File: src/rtl/mdu_pkg.sv
`default_nettype none
// ============================================================================
// Module   : mdu_pkg
// Brief    : Shared op encodings, FSM states and sizing for the HI/LO
//            multiply/divide unit. MDU_FAST_MUL_EN adds the FAST state.
// Revision : 1.0  initial release
// ============================================================================
package mdu_pkg;

    localparam int MDU_WIDTH = 32;
    localparam int MDU_ITER  = 32;
    localparam int MDU_CNT_W = $clog2(MDU_ITER);

    localparam logic [2:0] c_OP_MULT  = 3'b000;
    localparam logic [2:0] c_OP_MULTU = 3'b001;
    localparam logic [2:0] c_OP_DIV   = 3'b010;
    localparam logic [2:0] c_OP_DIVU  = 3'b011;
    localparam logic [2:0] c_OP_MTHI  = 3'b100;
    localparam logic [2:0] c_OP_MTLO  = 3'b101;

    typedef enum logic [1:0] {
        ST_IDLE = 2'd0,
        ST_CALC = 2'd1,
        ST_SIGN = 2'd2
`ifdef MDU_FAST_MUL_EN
        ,
        ST_FAST = 2'd3
`endif
    } mdu_state_t;

    function automatic logic mdu_op_is_signed(input logic [2:0] op);
        return (op == c_OP_MULT) || (op == c_OP_DIV);
    endfunction

endpackage
`default_nettype wire

File: src/rtl/mdu_iter_core.sv
`default_nettype none
// ============================================================================
// Module   : mdu_iter_core
// Brief    : One-bit-per-cycle shift-add multiply / restoring divide datapath
//            with its iteration counter. Operands are unsigned magnitudes.
// Revision : 1.0  initial release
// ============================================================================
module mdu_iter_core
    import mdu_pkg::*;
(
    input  logic        clk,
    input  logic        rst,
    input  logic        load,
    input  logic        step,
    input  logic        isDiv,
    input  logic [31:0] loadA,
    input  logic [31:0] loadB,
    output logic [63:0] acc,
    output logic        countZero
);

    // Shared accumulator: multiply keeps P[64:0]; divide keeps {rem[32:0], quot[31:0]}.
    logic [64:0]          r_acc;
    logic [31:0]          r_operandB;
    logic [MDU_CNT_W-1:0] r_count;

    logic [32:0] w_mulSum;
    logic [64:0] w_mulNext;
    logic [32:0] w_shifted;
    logic [33:0] w_trial;
    logic [64:0] w_divNext;

    always_comb begin
        w_mulSum  = r_acc[64:32] + {1'b0, r_operandB};
        w_mulNext = r_acc[0] ? {1'b0, w_mulSum, r_acc[31:1]} : {1'b0, r_acc[64:1]};
        w_shifted = {r_acc[63:32], r_acc[31]};
        w_trial   = {1'b0, w_shifted} - {2'b00, r_operandB};
        w_divNext = w_trial[33] ? {w_shifted, r_acc[30:0], 1'b0}
                                : {w_trial[32:0], r_acc[30:0], 1'b1};
    end

    always_ff @(posedge clk or posedge rst) begin
        if (rst) begin
            r_acc      <= '0;
            r_operandB <= '0;
            r_count    <= '0;
        end else if (load) begin
            r_acc      <= {33'd0, loadA};
            r_operandB <= loadB;
            r_count    <= MDU_CNT_W'(MDU_ITER - 1);
        end else if (step) begin
            r_acc      <= isDiv ? w_divNext : w_mulNext;
            r_count    <= r_count - 1'b1;
        end
    end

    assign acc       = r_acc[63:0];
    assign countZero = (r_count == '0);

endmodule
`default_nettype wire

File: src/rtl/mdu_hilo.sv
`default_nettype none
// ============================================================================
// Module   : mdu_hilo
// Brief    : EX-stage multiply/divide unit with architectural HI/LO registers.
//            Define MDU_FAST_MUL_EN for a single-cycle multiplier path.
// Revision : 1.0  initial release
// ============================================================================
module mdu_hilo
    import mdu_pkg::*;
(
    input  logic        clk,
    input  logic        rst,
    input  logic        start,
    input  logic [2:0]  op,
    input  logic [31:0] opa,
    input  logic [31:0] opb,
    output logic        busy,
    output logic        done,
    output logic [31:0] hi,
    output logic [31:0] lo
);

    mdu_state_t r_state;
    logic       r_negQ;
    logic       r_negR;
    logic       r_isDiv;
    logic       r_divZero;

    logic        w_isSigned;
    logic        w_isMulOp;
    logic        w_isDivOp;
    logic        w_divZero;
    logic        w_load;
    logic [31:0] w_magA;
    logic [31:0] w_magB;
    logic [31:0] w_loadA;
    logic [63:0] w_acc;
    logic        w_countZero;
    logic [63:0] w_prod;
    logic [31:0] w_quot;
    logic [31:0] w_rem;
    logic [31:0] w_resHi;
    logic [31:0] w_resLo;

    assign w_isSigned = mdu_op_is_signed(op);
    assign w_isMulOp  = (op == c_OP_MULT) || (op == c_OP_MULTU);
    assign w_isDivOp  = (op == c_OP_DIV)  || (op == c_OP_DIVU);
    assign w_divZero  = w_isDivOp && (opb == 32'd0);
    assign w_magA     = (w_isSigned && opa[31]) ? -opa : opa;
    assign w_magB     = (w_isSigned && opb[31]) ? -opb : opb;
    // Divide-by-zero parks the raw dividend in the core so SIGN can return it as HI.
    assign w_loadA    = w_divZero ? opa : w_magA;

`ifdef MDU_FAST_MUL_EN
    logic [63:0] r_fastProd;
    logic [63:0] w_extA;
    logic [63:0] w_extB;
    logic [63:0] w_fastProd;

    assign w_extA     = w_isSigned ? {{32{opa[31]}}, opa} : {32'd0, opa};
    assign w_extB     = w_isSigned ? {{32{opb[31]}}, opb} : {32'd0, opb};
    assign w_fastProd = w_extA * w_extB;
    assign w_load     = (r_state == ST_IDLE) && start && w_isDivOp;
`else
    assign w_load     = (r_state == ST_IDLE) && start && (w_isMulOp || w_isDivOp);
`endif

    mdu_iter_core u_core (
        .clk       (clk),
        .rst       (rst),
        .load      (w_load),
        .step      (r_state == ST_CALC),
        .isDiv     (r_isDiv),
        .loadA     (w_loadA),
        .loadB     (w_magB),
        .acc       (w_acc),
        .countZero (w_countZero)
    );

    always_comb begin
        w_prod = r_negQ ? -w_acc : w_acc;
        w_quot = r_negQ ? -w_acc[31:0] : w_acc[31:0];
        w_rem  = r_negR ? -w_acc[63:32] : w_acc[63:32];
        if (r_divZero) begin
            w_resHi = w_acc[31:0];
            w_resLo = 32'hFFFF_FFFF;
        end else if (r_isDiv) begin
            w_resHi = w_rem;
            w_resLo = w_quot;
        end else begin
            w_resHi = w_prod[63:32];
            w_resLo = w_prod[31:0];
        end
    end

    always_ff @(posedge clk or posedge rst) begin
        if (rst) begin
            r_state   <= ST_IDLE;
            r_negQ    <= 1'b0;
            r_negR    <= 1'b0;
            r_isDiv   <= 1'b0;
            r_divZero <= 1'b0;
            done      <= 1'b0;
            hi        <= '0;
            lo        <= '0;
`ifdef MDU_FAST_MUL_EN
            r_fastProd <= '0;
`endif
        end else begin
            done <= 1'b0;
            case (r_state)
                ST_IDLE: begin
                    if (start) begin
                        if (op == c_OP_MTHI) begin
                            hi <= opa;
                        end else if (op == c_OP_MTLO) begin
                            lo <= opa;
`ifdef MDU_FAST_MUL_EN
                        end else if (w_isMulOp) begin
                            r_fastProd <= w_fastProd;
                            r_state    <= ST_FAST;
`endif
                        end else if (w_load) begin
                            r_negQ    <= w_isSigned && (opa[31] ^ opb[31]);
                            r_negR    <= w_isSigned && opa[31];
                            r_isDiv   <= w_isDivOp;
                            r_divZero <= w_divZero;
                            r_state   <= w_divZero ? ST_SIGN : ST_CALC;
                        end
                    end
                end
                ST_CALC: begin
                    if (w_countZero) begin
                        r_state <= ST_SIGN;
                    end
                end
                ST_SIGN: begin
                    hi      <= w_resHi;
                    lo      <= w_resLo;
                    done    <= 1'b1;
                    r_state <= ST_IDLE;
                end
`ifdef MDU_FAST_MUL_EN
                ST_FAST: begin
                    hi      <= r_fastProd[63:32];
                    lo      <= r_fastProd[31:0];
                    done    <= 1'b1;
                    r_state <= ST_IDLE;
                end
`endif
                default: r_state <= ST_IDLE;
            endcase
        end
    end

    assign busy = (r_state != ST_IDLE);

endmodule
`default_nettype wire

File: config.mk
export PLATFORM = ihp-sg13g2
export DESIGN_NAME = mdu_hilo
export DESIGN_NICKNAME = d
export VERILOG_FILES = /design/src/rtl/mdu_pkg.sv /design/src/rtl/mdu_iter_core.sv /design/src/rtl/mdu_hilo.sv
export SDC_FILE = /design/constraint.sdc
export NUM_CORES = 1
export LEC_CHECK = 0
export BUFFER_PORTS_ARGS = -buffer_cell sg13g2_buf_2
export CAP_MARGIN = 20
export CORE_MARGIN = 25
export CORE_UTILIZATION = 39
export CTS_BUF_LIST = sg13g2_buf_8 sg13g2_buf_16
export CTS_CLUSTER_DIAMETER = 30
export CTS_CLUSTER_SIZE = 4
export DETAILED_ROUTE_END_ITERATION = 8
export GPL_ROUTABILITY_DRIVEN = 0
export HOLD_SLACK_MARGIN = 0.15
export MAX_ROUTING_LAYER = Metal4
export PLACE_DENSITY_LB_ADDON = 0.2
export SLEW_MARGIN = 40
export SYNTH_ARGS = -nofsm -noshare
export SYNTH_HDL_FRONTEND = slang
export SYNTH_SLANG_ARGS = --single-unit
File: constraint.sdc
create_clock -name clk -period 8 [get_ports clk]
set_input_delay 0.4 -clock clk [delete_from_list [all_inputs] [get_ports clk]]
set_output_delay 0.4 -clock clk [all_outputs]
set_load 0.02 [all_outputs]
==> impl_metrics.toml, run 1 <==
[outcome]
outcome = "complete, but fails checks"
violations = "max-fanout violations"

[detailed_routing]
drc_errors = 0
drt-initial-drc-count = 764
vias_per_cell = 6.27
dr_wl_metal4_um = 1640
dr.pass1.iters = 4
wl_metal3_um = 29500
routed_wl_um = 60600
route.detailed.wl_per_inst_um = 28.6
metal2_length_um = 29400
vias = 13300
detail-route-antenna-nets = 0

[critical_path]
timing.rr.start = "u_core.r_acc[31]"
worstSetupEndpointType = "register"
r2r_setup_slack_ns = 4.79
ff2ff_path_depth = 18
cp.arrival_ns = 3.47
start_kind = "register"
critPathMaxFanout = 8
crit_type = "reg2reg"
crit_end = "u_core.r_acc[36]"
required_ns = 8.26
timing.critical_path.from = "u_core.r_acc[31]"
r2r_end = "u_core.r_acc[36]"

[floorplanning]
pin_count = 136
core_mm2 = 0.0652
num_rows = 67
nWellTaps = 0
die_area_mm2 = 0.0949
fp.dieH_um = 308
start_util_pct = 39.9
die_width_um = 308

[logic_synthesis]
syn_area_per_cell_um2 = 13.1
yosys_warnings = 1
ys_seq_elements = 173
netlist_area_mm2 = 0.0260
yosysTopAreaCellShare_pct = 32.6
synth_top_area_cell = "dfrbpq_1"
synth_most_common_cell = "o21ai_1"
yosys-top-cells-area = "dfrbpq_1, o21ai_1, xnor2_1, nand2_1, buf_1"
yosys_most_used_dff = "dfrbpq_1"
yosys.cell_types.count = 37
ys_seq_area_share_pct = 32.6
synth_commonest_cells = "o21ai_1, nand2_1, buf_1, dfrbpq_1, xnor2_1"
synthCells = 1989
syn_nets = 2059

[power_and_ir_drop]
power_leakage_nw = 2440
p_seq_share_pct = 37.2
switching_share_pct = 38.0
ir_drop_mv = 5.35
combPwrFrac_pct = 46.1
switching_power_mw = 2.06
clock_power_share_pct = 16.6
cellPowerDensity_mw_per_mm2 = 193
internal_power_mw = 3.36

[placement]
post_dp_cell_area_mm2 = 0.0265
hpwl_um = 49300
io_buffers = 135
dp_slack_ns = 4.64
place.detailed.instances = 2059

[clock_network]
cts.repair.resized = 0
clk_latency_ns = 0.38
cts-root-buf = "buf_8"
cts_tree = "built"
cts_htree_levels = 5
clkSlewWorstSetupHoldPaths_ns = 0.03
cts-hold-fix-buffers = 0
numCtsBuffers = 49
cts.path.max_buffers = 3
postCtsSetupRepairBufs = 0
clock-sinks = 173

[sta]
worst_slack_ns = 4.79
setup-tns-final_ns = 0
setup-violations-final = 0
min_period_ns = 3.21
rsz0062_at_grt = "no"
finalHoldViolCount = 0
fmax_mhz = 311
relSlewSlack_pct = 79.6
finalCritPeriodShare_pct = 40.2
worst_pin_slew_ns = 0.511
drv_fanout = 1
finalMaxSlewViolations = 0
fin_skew_ns = 0.00891

[final_layout]
final_layout_size_suffix_gt1_share_pct = 10.0
final_cells = 2121
nNetsFinal = 2180
area_growth_pct = 7.96
finalInstanceArea_mm2 = 0.0280
fin_util_pct = 43.0
nFillCells = 4176
antenna_cells = 0

[global_routing]
grt_max_degree = 17
grt_pass1_wl_um = 92800
grt_pass1_vias = 13600
metal4_usage_pct = 0.217
grt_overflow_total = 0
grt-busiest-layer = "Metal2"
globalRouteTotalUtil_pct = 11.4
antenna_found_initial = 0
grt_use_metal3_pct = 14.5
grtUsagemetal2_pct = 18.8

[hold_path]
min_path_cells = 2
hold_class = "in2reg"

[flow_run]
cap_violations = 0
stage by stage:
stage	hold slack, ns	power [mW]
floorplan	0.263	3.96
global placement	0.273	4.49
detailed placement	0.274	4.52
CTS	0.213	5.43
global route	0.214	5.81
finish	0.238	5.42
layout by cell type (no fill, tap or decap), types with 29 or more instances in the layout:
cell type	instances
nand3_1	35
nor2b_1	48
a221oi_1	31
xnor2_1	160
xor2_1	85
nand2b_1	54
nor2_1	124
a21oi_1	120
inv_1	82
a22oi_1	83
nand2_1	275
o21ai_1	281
buf_8	33
and2_1	49
buf_1	180
dfrbpq_1	173
buf_2	135
nor3_1	29
area by class of cell:
class                      count  area [um2]  share of cell area [%]
multi-input combinational   1502       15100                    53.8
sequential                   173        8480                    30.2
timing repair buffer         315        2530                    9.03
clock buffer                  49        1500                    5.36
inverter                      69         376                    1.34
clock inverter                13        70.8                   0.252
power groups by stage:
stage	registers [mW]	clock network [mW]	logic (mW)
floorplan	1.88	0	2.08
global placement	2.02	0	2.47
detailed placement	2.03	0	2.49
CTS	2.02	0.909	2.50
global route	2.07	0.950	2.79
finish	2.02	0.902	2.50
worst min path at each step:
stage	endpoint	slack, ns	start
2_1_floorplan	u_core.r_count[1]	0.26	u_core.r_count[1]
3_3_place_gp	u_core.r_operandB[5]	0.27	u_core.r_operandB[5]
3_5_place_dp	hi[6]	0.27	hi[6]
4_1_cts	u_core.r_operandB[0]	0.21	opb[0]
5_1_grt	u_core.r_operandB[0]	0.21	opb[0]
6_report	u_core.r_operandB[0]	0.24	opb[0]
cell families after synthesis:
kind of cell	after synthesis	share of synthesized area [%]
DFF	173	32.6
and+or+nand+nor	712	23.5
buffers and inverters	314	9.30
muxes	9	0.629
xor gates and xnor gates	245	13.7
AOI/OAI and AO/OA	536	20.2
registers in the layout, summed over array words and instances (netlist names):
| name | cells |
|---|---|
| r_state | 2 |
| u_core.r_acc | 65 |
| r_negQ | 1 |
| r_isDiv | 1 |
| r_negR | 1 |
| lo | 32 |
| r_divZero | 1 |
| done | 1 |
| u_core.r_operandB | 32 |
| u_core.r_count | 5 |
| hi | 32 |
critical path: stages (launching register included):
cell and delay (ns):
dfrbpq_1 0.33, nand2b_1 0.16, a221oi_1 0.13, o21ai_1 0.25, nand3_1 0.17, a21oi_1 0.19, nand3b_1 0.16, a21oi_1 0.19
o21ai_1 0.14, a21oi_1 0.16, a21oi_1 0.20, buf_1 0.19, buf_1 0.18, buf_1 0.23, nand2_1 0.10, xor2_1 0.11
a21oi_1 0.10, a22oi_1 0.07, inv_1 0.04
routing by layer:
metal / part of all wire [%] / up-vias
Metal5: 0 / -
Metal4: 2.7 / 0
Metal3: 49 / 237
Metal2: 49 / 6072
Metal1: - / 6980
Power figures use the tool's default switching activity.
==> inputs of run 2 (changes only) <==
==> constraint.sdc (replaced) <==
create_clock -name clk -period 2.85 [get_ports clk]
set_input_delay 0.1425 -clock clk [delete_from_list [all_inputs] [get_ports clk]]
set_output_delay 0.1425 -clock clk [all_outputs]
set_load 0.02 [all_outputs]
==> impl_metrics.toml, run 2 (same netlist as run 1, synthesis figures left out) <==
[sta]
finalCritPeriodShare_pct = 93.5
whs_ns = 0.250
worst_pin_slew_ns = 0.478
relSlewSlack_pct = 81.0
worst_slack_ns = 0.186
fin_skew_ns = 0.0155
finalHoldViolCount = 0
fmax_mhz = 375
min_period_ns = 2.66
setup-violations-final = 0
drv_fanout = 1
finalMaxSlewViolations = 0

[detailed_routing]
routed_wl_um = 63900
wl_metal3_um = 30000
drt-initial-drc-count = 820
vias = 14000
drc_errors = 0
vias_per_cell = 6.24
metal2_length_um = 32000
dr.pass1.iters = 5
detail-route-antenna-nets = 0
dr_wl_metal4_um = 1890
route.detailed.wl_per_inst_um = 28.5

[clock_network]
clk_latency_ns = 0.38
clkSlewWorstSetupHoldPaths_ns = 0.03
numCtsBuffers = 49
cts-root-buf = "buf_8"
cts_htree_levels = 5
cts_tree = "built"
clock-sinks = 173
cts.path.max_buffers = 3

[global_routing]
globalRouteTotalUtil_pct = 12.1
grt_overflow_total = 0
antenna_found_initial = 0
grt_pass1_vias = 14200
grt_pass1_wl_um = 97800
grt_max_degree = 17

[hold_path]
min_path_cells = 4
hold_class = "in2reg"

[final_layout]
nNetsFinal = 2302
final_layout_size_suffix_gt1_share_pct = 10.3
area_growth_pct = 14.7
ff_latch_area_mm2 = 0.00848
finalInstanceArea_mm2 = 0.0298
antenna_cells = 0
final_cells = 2243
layout_commonest_cell = "o21ai_1"
largest_register_ffs = 65
layout_common_cells = "o21ai_1, nand2_1, buf_1"
nFillCells = 4053
multiInputGateArea_mm2 = 0.0151
largest_register = "u_core.r_acc"

[critical_path]
worstSetupEndpointType = "register"
required_ns = 3.10
slowest_stage = "dlygate4sd3_1"
max_stage_delay_ns = 0.37
path_cells = "dlygate4sd3_1 > buf_2 > or3_1 > or4_1 > nor4_2 > nand4_1 > buf_2 > or4_1 > nor4_2 > nand2b_2 > nor3_2 > and2_1 > nor2b_2 > buf_8 > nand2_2 > nand2b_2 > buf_4 > a21oi_1 > xnor2_1 > o21ai_1"
critPathMaxFanout = 8
cp.arrival_ns = 2.91
ff2ff_path_depth = 14
start_kind = "input port"
crit_type = "in2reg"

[flow_run]
cap_violations = 0

[floorplanning]
num_rows = 67
nWellTaps = 0
core_mm2 = 0.0652
fp.dieH_um = 308
start_util_pct = 39.9
pin_count = 136
die_width_um = 308
die_area_mm2 = 0.0949

[power_and_ir_drop]
power_leakage_nw = 2370
p_total_mw = 15.6
ir_drop_mv = 9.35
cellPowerDensity_mw_per_mm2 = 523

[outcome]
violations = "max-fanout violations"
outcome = "complete, but fails checks"

[placement]
place.detailed.instances = 2093
post_dp_cell_area_mm2 = 0.0268
io_buffers = 135
hpwl_um = 51700
dp_slack_ns = 0.0572
-- run 2: final cells by class --
class / count / share of cell area [%]
repair buffers: 437 / 14.3
clock buffers: 49 / 5.05
flip-flops and latches: 173 / 28.5
clock inverters: 13 / 0.238
multi-input cells: 1502 / 50.7
inverters: 69 / 1.27
-- run 2: routing by layer --
metal / up-vias / GRT usage [%] / part of all wire, %
Metal1: 7252 / - / -
Metal2: 6457 / 20.6 / 50
Metal3: 280 / 14.8 / 47
Metal4: 0 / 0.0679 / 3.0
Metal5: - / - / 0
-- run 2: critical path, delay by kind of cell --
family	cells	cell delay [ns]
AND/OR/NAND/NOR	12	1.70
buffers and inverters	5	0.82
AO/OA/AOI/OAI	2	0.14
XOR/XNOR	1	0.11
-- run 2: power by group --
part / switching (mW) / internal [mW]
Clock: 0.855 / 1.68
Combinational: 4.22 / 3.15
Sequential: 0.849 / 4.81
Total: 5.92 / 9.65
-- run 2: final timing paths --
kind	from	to	slack, ns
setup / recovery	opb[0]	u_core.r_acc[7]	0.19
hold / removal	start	lo[27]	0.25
setup reg to reg	u_core.r_acc[2]	hi[30]	0.19
hold reg to reg	u_core.r_count[1]	u_core.r_count[1]	0.29
max in group asynchronous	rst	u_core.r_acc[20]	1.53
min in group asynchronous	rst	r_negR	0.52
-- run 2: timing repair --
item | 4_1_cts | 5_1_grt
gates resized for setup | 0 | 2
setup endpoints to repair | 0 | 33
hold buffers | 83 | 0
setup buffers | 0 | 5
endpoints found under the hold margin | 132 | 0
-- run 2: per-stage QoR --
stage                     TNS (ns)  utilization [%]
final                            0             45.7
after global routing       -0.0196             45.7
after CTS                        0             45.6
after detailed placement         0             41.1
after global placement           0             41.1
after floorplan                  0                -
==> inputs of run 3 (changes only) <==
--- a/config.mk
+++ b/config.mk
@@ -15,9 +15,8 @@
 export DETAILED_ROUTE_END_ITERATION = 8
 export GPL_ROUTABILITY_DRIVEN = 0
 export HOLD_SLACK_MARGIN = 0.15
-export MAX_ROUTING_LAYER = Metal4
 export PLACE_DENSITY_LB_ADDON = 0.2
-export SLEW_MARGIN = 40
+export SLEW_MARGIN = 20
 export SYNTH_ARGS = -nofsm -noshare
 export SYNTH_HDL_FRONTEND = slang
 export SYNTH_SLANG_ARGS = --single-unit
==> impl_metrics.toml, run 3 (same netlist as run 1, synthesis figures left out) <==
[outcome]
outcome = "complete, but fails checks"
violations = "max-fanout violations"

[floorplanning]
num_rows = 67
fp.dieH_um = 308
start_util_pct = 39.9
pin_count = 136
die_width_um = 308
nWellTaps = 0
core_mm2 = 0.0652
die_area_mm2 = 0.0949

[placement]
post_dp_cell_area_mm2 = 0.0268
io_buffers = 135
hpwl_um = 51700
place.detailed.instances = 2093

[sta]
setup-violations-final = 0
relSlewSlack_pct = 80.1
finalHoldViolCount = 0
fin_skew_ns = 0.0145
finalCritPeriodShare_pct = 93.4
fmax_mhz = 376
setup-tns-final_ns = 0
whs_ns = 0.256
worst_pin_slew_ns = 0.498
min_period_ns = 2.66
finalMaxSlewViolations = 0
drv_fanout = 1

[critical_path]
timing.rr.start = "u_core.r_acc[2]"
crit_type = "in2reg"
worstSetupEndpointType = "register"
cp.arrival_ns = 2.91
start_kind = "input port"
timing.critical_path.from = "opb[0]"
required_ns = 3.10
critPathMaxFanout = 8

[clock_network]
cts_tree = "built"
clk_latency_ns = 0.38
clock-sinks = 173
cts_htree_levels = 5
numCtsBuffers = 49
cts.path.max_buffers = 3
clkSlewWorstSetupHoldPaths_ns = 0.03
cts-root-buf = "buf_8"

[final_layout]
layout_common_cells = "o21ai_1, nand2_1, buf_1"
multiInputGateArea_mm2 = 0.0151
area_growth_pct = 14.7
nNetsFinal = 2303
layout_commonest_cell = "o21ai_1"
largest_register = "u_core.r_acc"
final_layout_size_suffix_gt1_share_pct = 10.2
antenna_cells = 0
nFillCells = 4052
final_cells = 2244
finalInstanceArea_mm2 = 0.0298
largest_register_ffs = 65
ff_latch_area_mm2 = 0.00848

[global_routing]
grt_overflow_total = 0
antenna_found_initial = 0
globalRouteTotalUtil_pct = 8.74
grt_pass1_vias = 14100
grt_pass1_wl_um = 97600
grt_max_degree = 17

[power_and_ir_drop]
power_leakage_nw = 2370
p_seq_share_pct = 36.3
p_total_mw = 15.6
ir_drop_mv = 9.26
cellPowerDensity_mw_per_mm2 = 523
switching_share_pct = 38.1
combPwrFrac_pct = 47.3
switching_power_mw = 5.94
internal_power_mw = 9.65
clock_power_share_pct = 16.3

[detailed_routing]
drt-initial-drc-count = 695
metal2_length_um = 32100
wl_metal3_um = 30100
routed_wl_um = 63900
vias_per_cell = 6.22
dr.pass1.iters = 4
vias = 14000
route.detailed.wl_per_inst_um = 28.5
drc_errors = 0
dr_wl_metal4_um = 1690
detail-route-antenna-nets = 0
maxUsedRoutingLayer = "Metal4"

[hold_path]
hp-start = "start"
hold_class = "in2reg"

[flow_run]
cap_violations = 0
run 3: final cells by class:
type	instances	area share, %
inverter	69	1.27
timing repair buffer	438	14.3
clock buffer	49	5.05
sequential	173	28.5
multi-input combinational	1502	50.7
clock inverter	13	0.238
run 3: per-layer routing:
metal | vias up | global-route usage [%]
Metal5 | - | 0
Metal2 | 6458 | 20.6
Metal3 | 257 | 14.8
Metal1 | 7252 | -
Metal4 | 0 | 0.0543
run 3: worst paths after layout:
kind                       slack (ns)  cells after the start           endpoint
setup / recovery                 0.19                     20    u_core.r_acc[7]
hold / removal                   0.26                      4             lo[27]
setup reg to reg                 0.21                     14             hi[30]
hold reg to reg                  0.29                      1  u_core.r_count[1]
max in group asynchronous        1.52                      6             lo[17]
min in group asynchronous        0.51                      3             r_negR
run 3: metrics by stage:
stage	setup WS [ns]	util, %
after floorplan	0.366	-
after global placement	0.113	41.1
after detailed placement	0.0572	41.1
after CTS	0.113	45.6
after global routing	-0.0141	45.7
final	0.189	45.7
run 3: power by group through the flow:
stage                     clock network, mW  registers (mW)  logic (mW)
after floorplan                           0            5.26        5.83
after global placement                    0            5.68        7.16
after detailed placement                  0            5.70        7.25
after CTS                              2.55            5.68        7.36
after global routing                   2.67            5.81        8.20
final                                  2.54            5.66        7.38
run 3: critical path: stages:
cell and delay, ns:
dlygate4sd3_1 0.37, buf_2 0.09, or3_1 0.18, or4_1 0.26, nor4_2 0.16, nand4_1 0.12, buf_2 0.11, or4_1 0.20
nor4_2 0.15, nand2b_2 0.10, nor3_2 0.12, and2_1 0.12, nor2b_2 0.12, buf_8 0.09, nand2_2 0.06, nand2b_2 0.12
buf_4 0.15, a21oi_1 0.05, xnor2_1 0.11, o21ai_1 0.09
run 3: repair_timing:
item                                    CTS  global route
hold buffers                             83             0
setup buffers                             0             6
endpoints found under the setup margin    0            33
hold endpoints to repair                132             0
gates resized for setup                   0             2
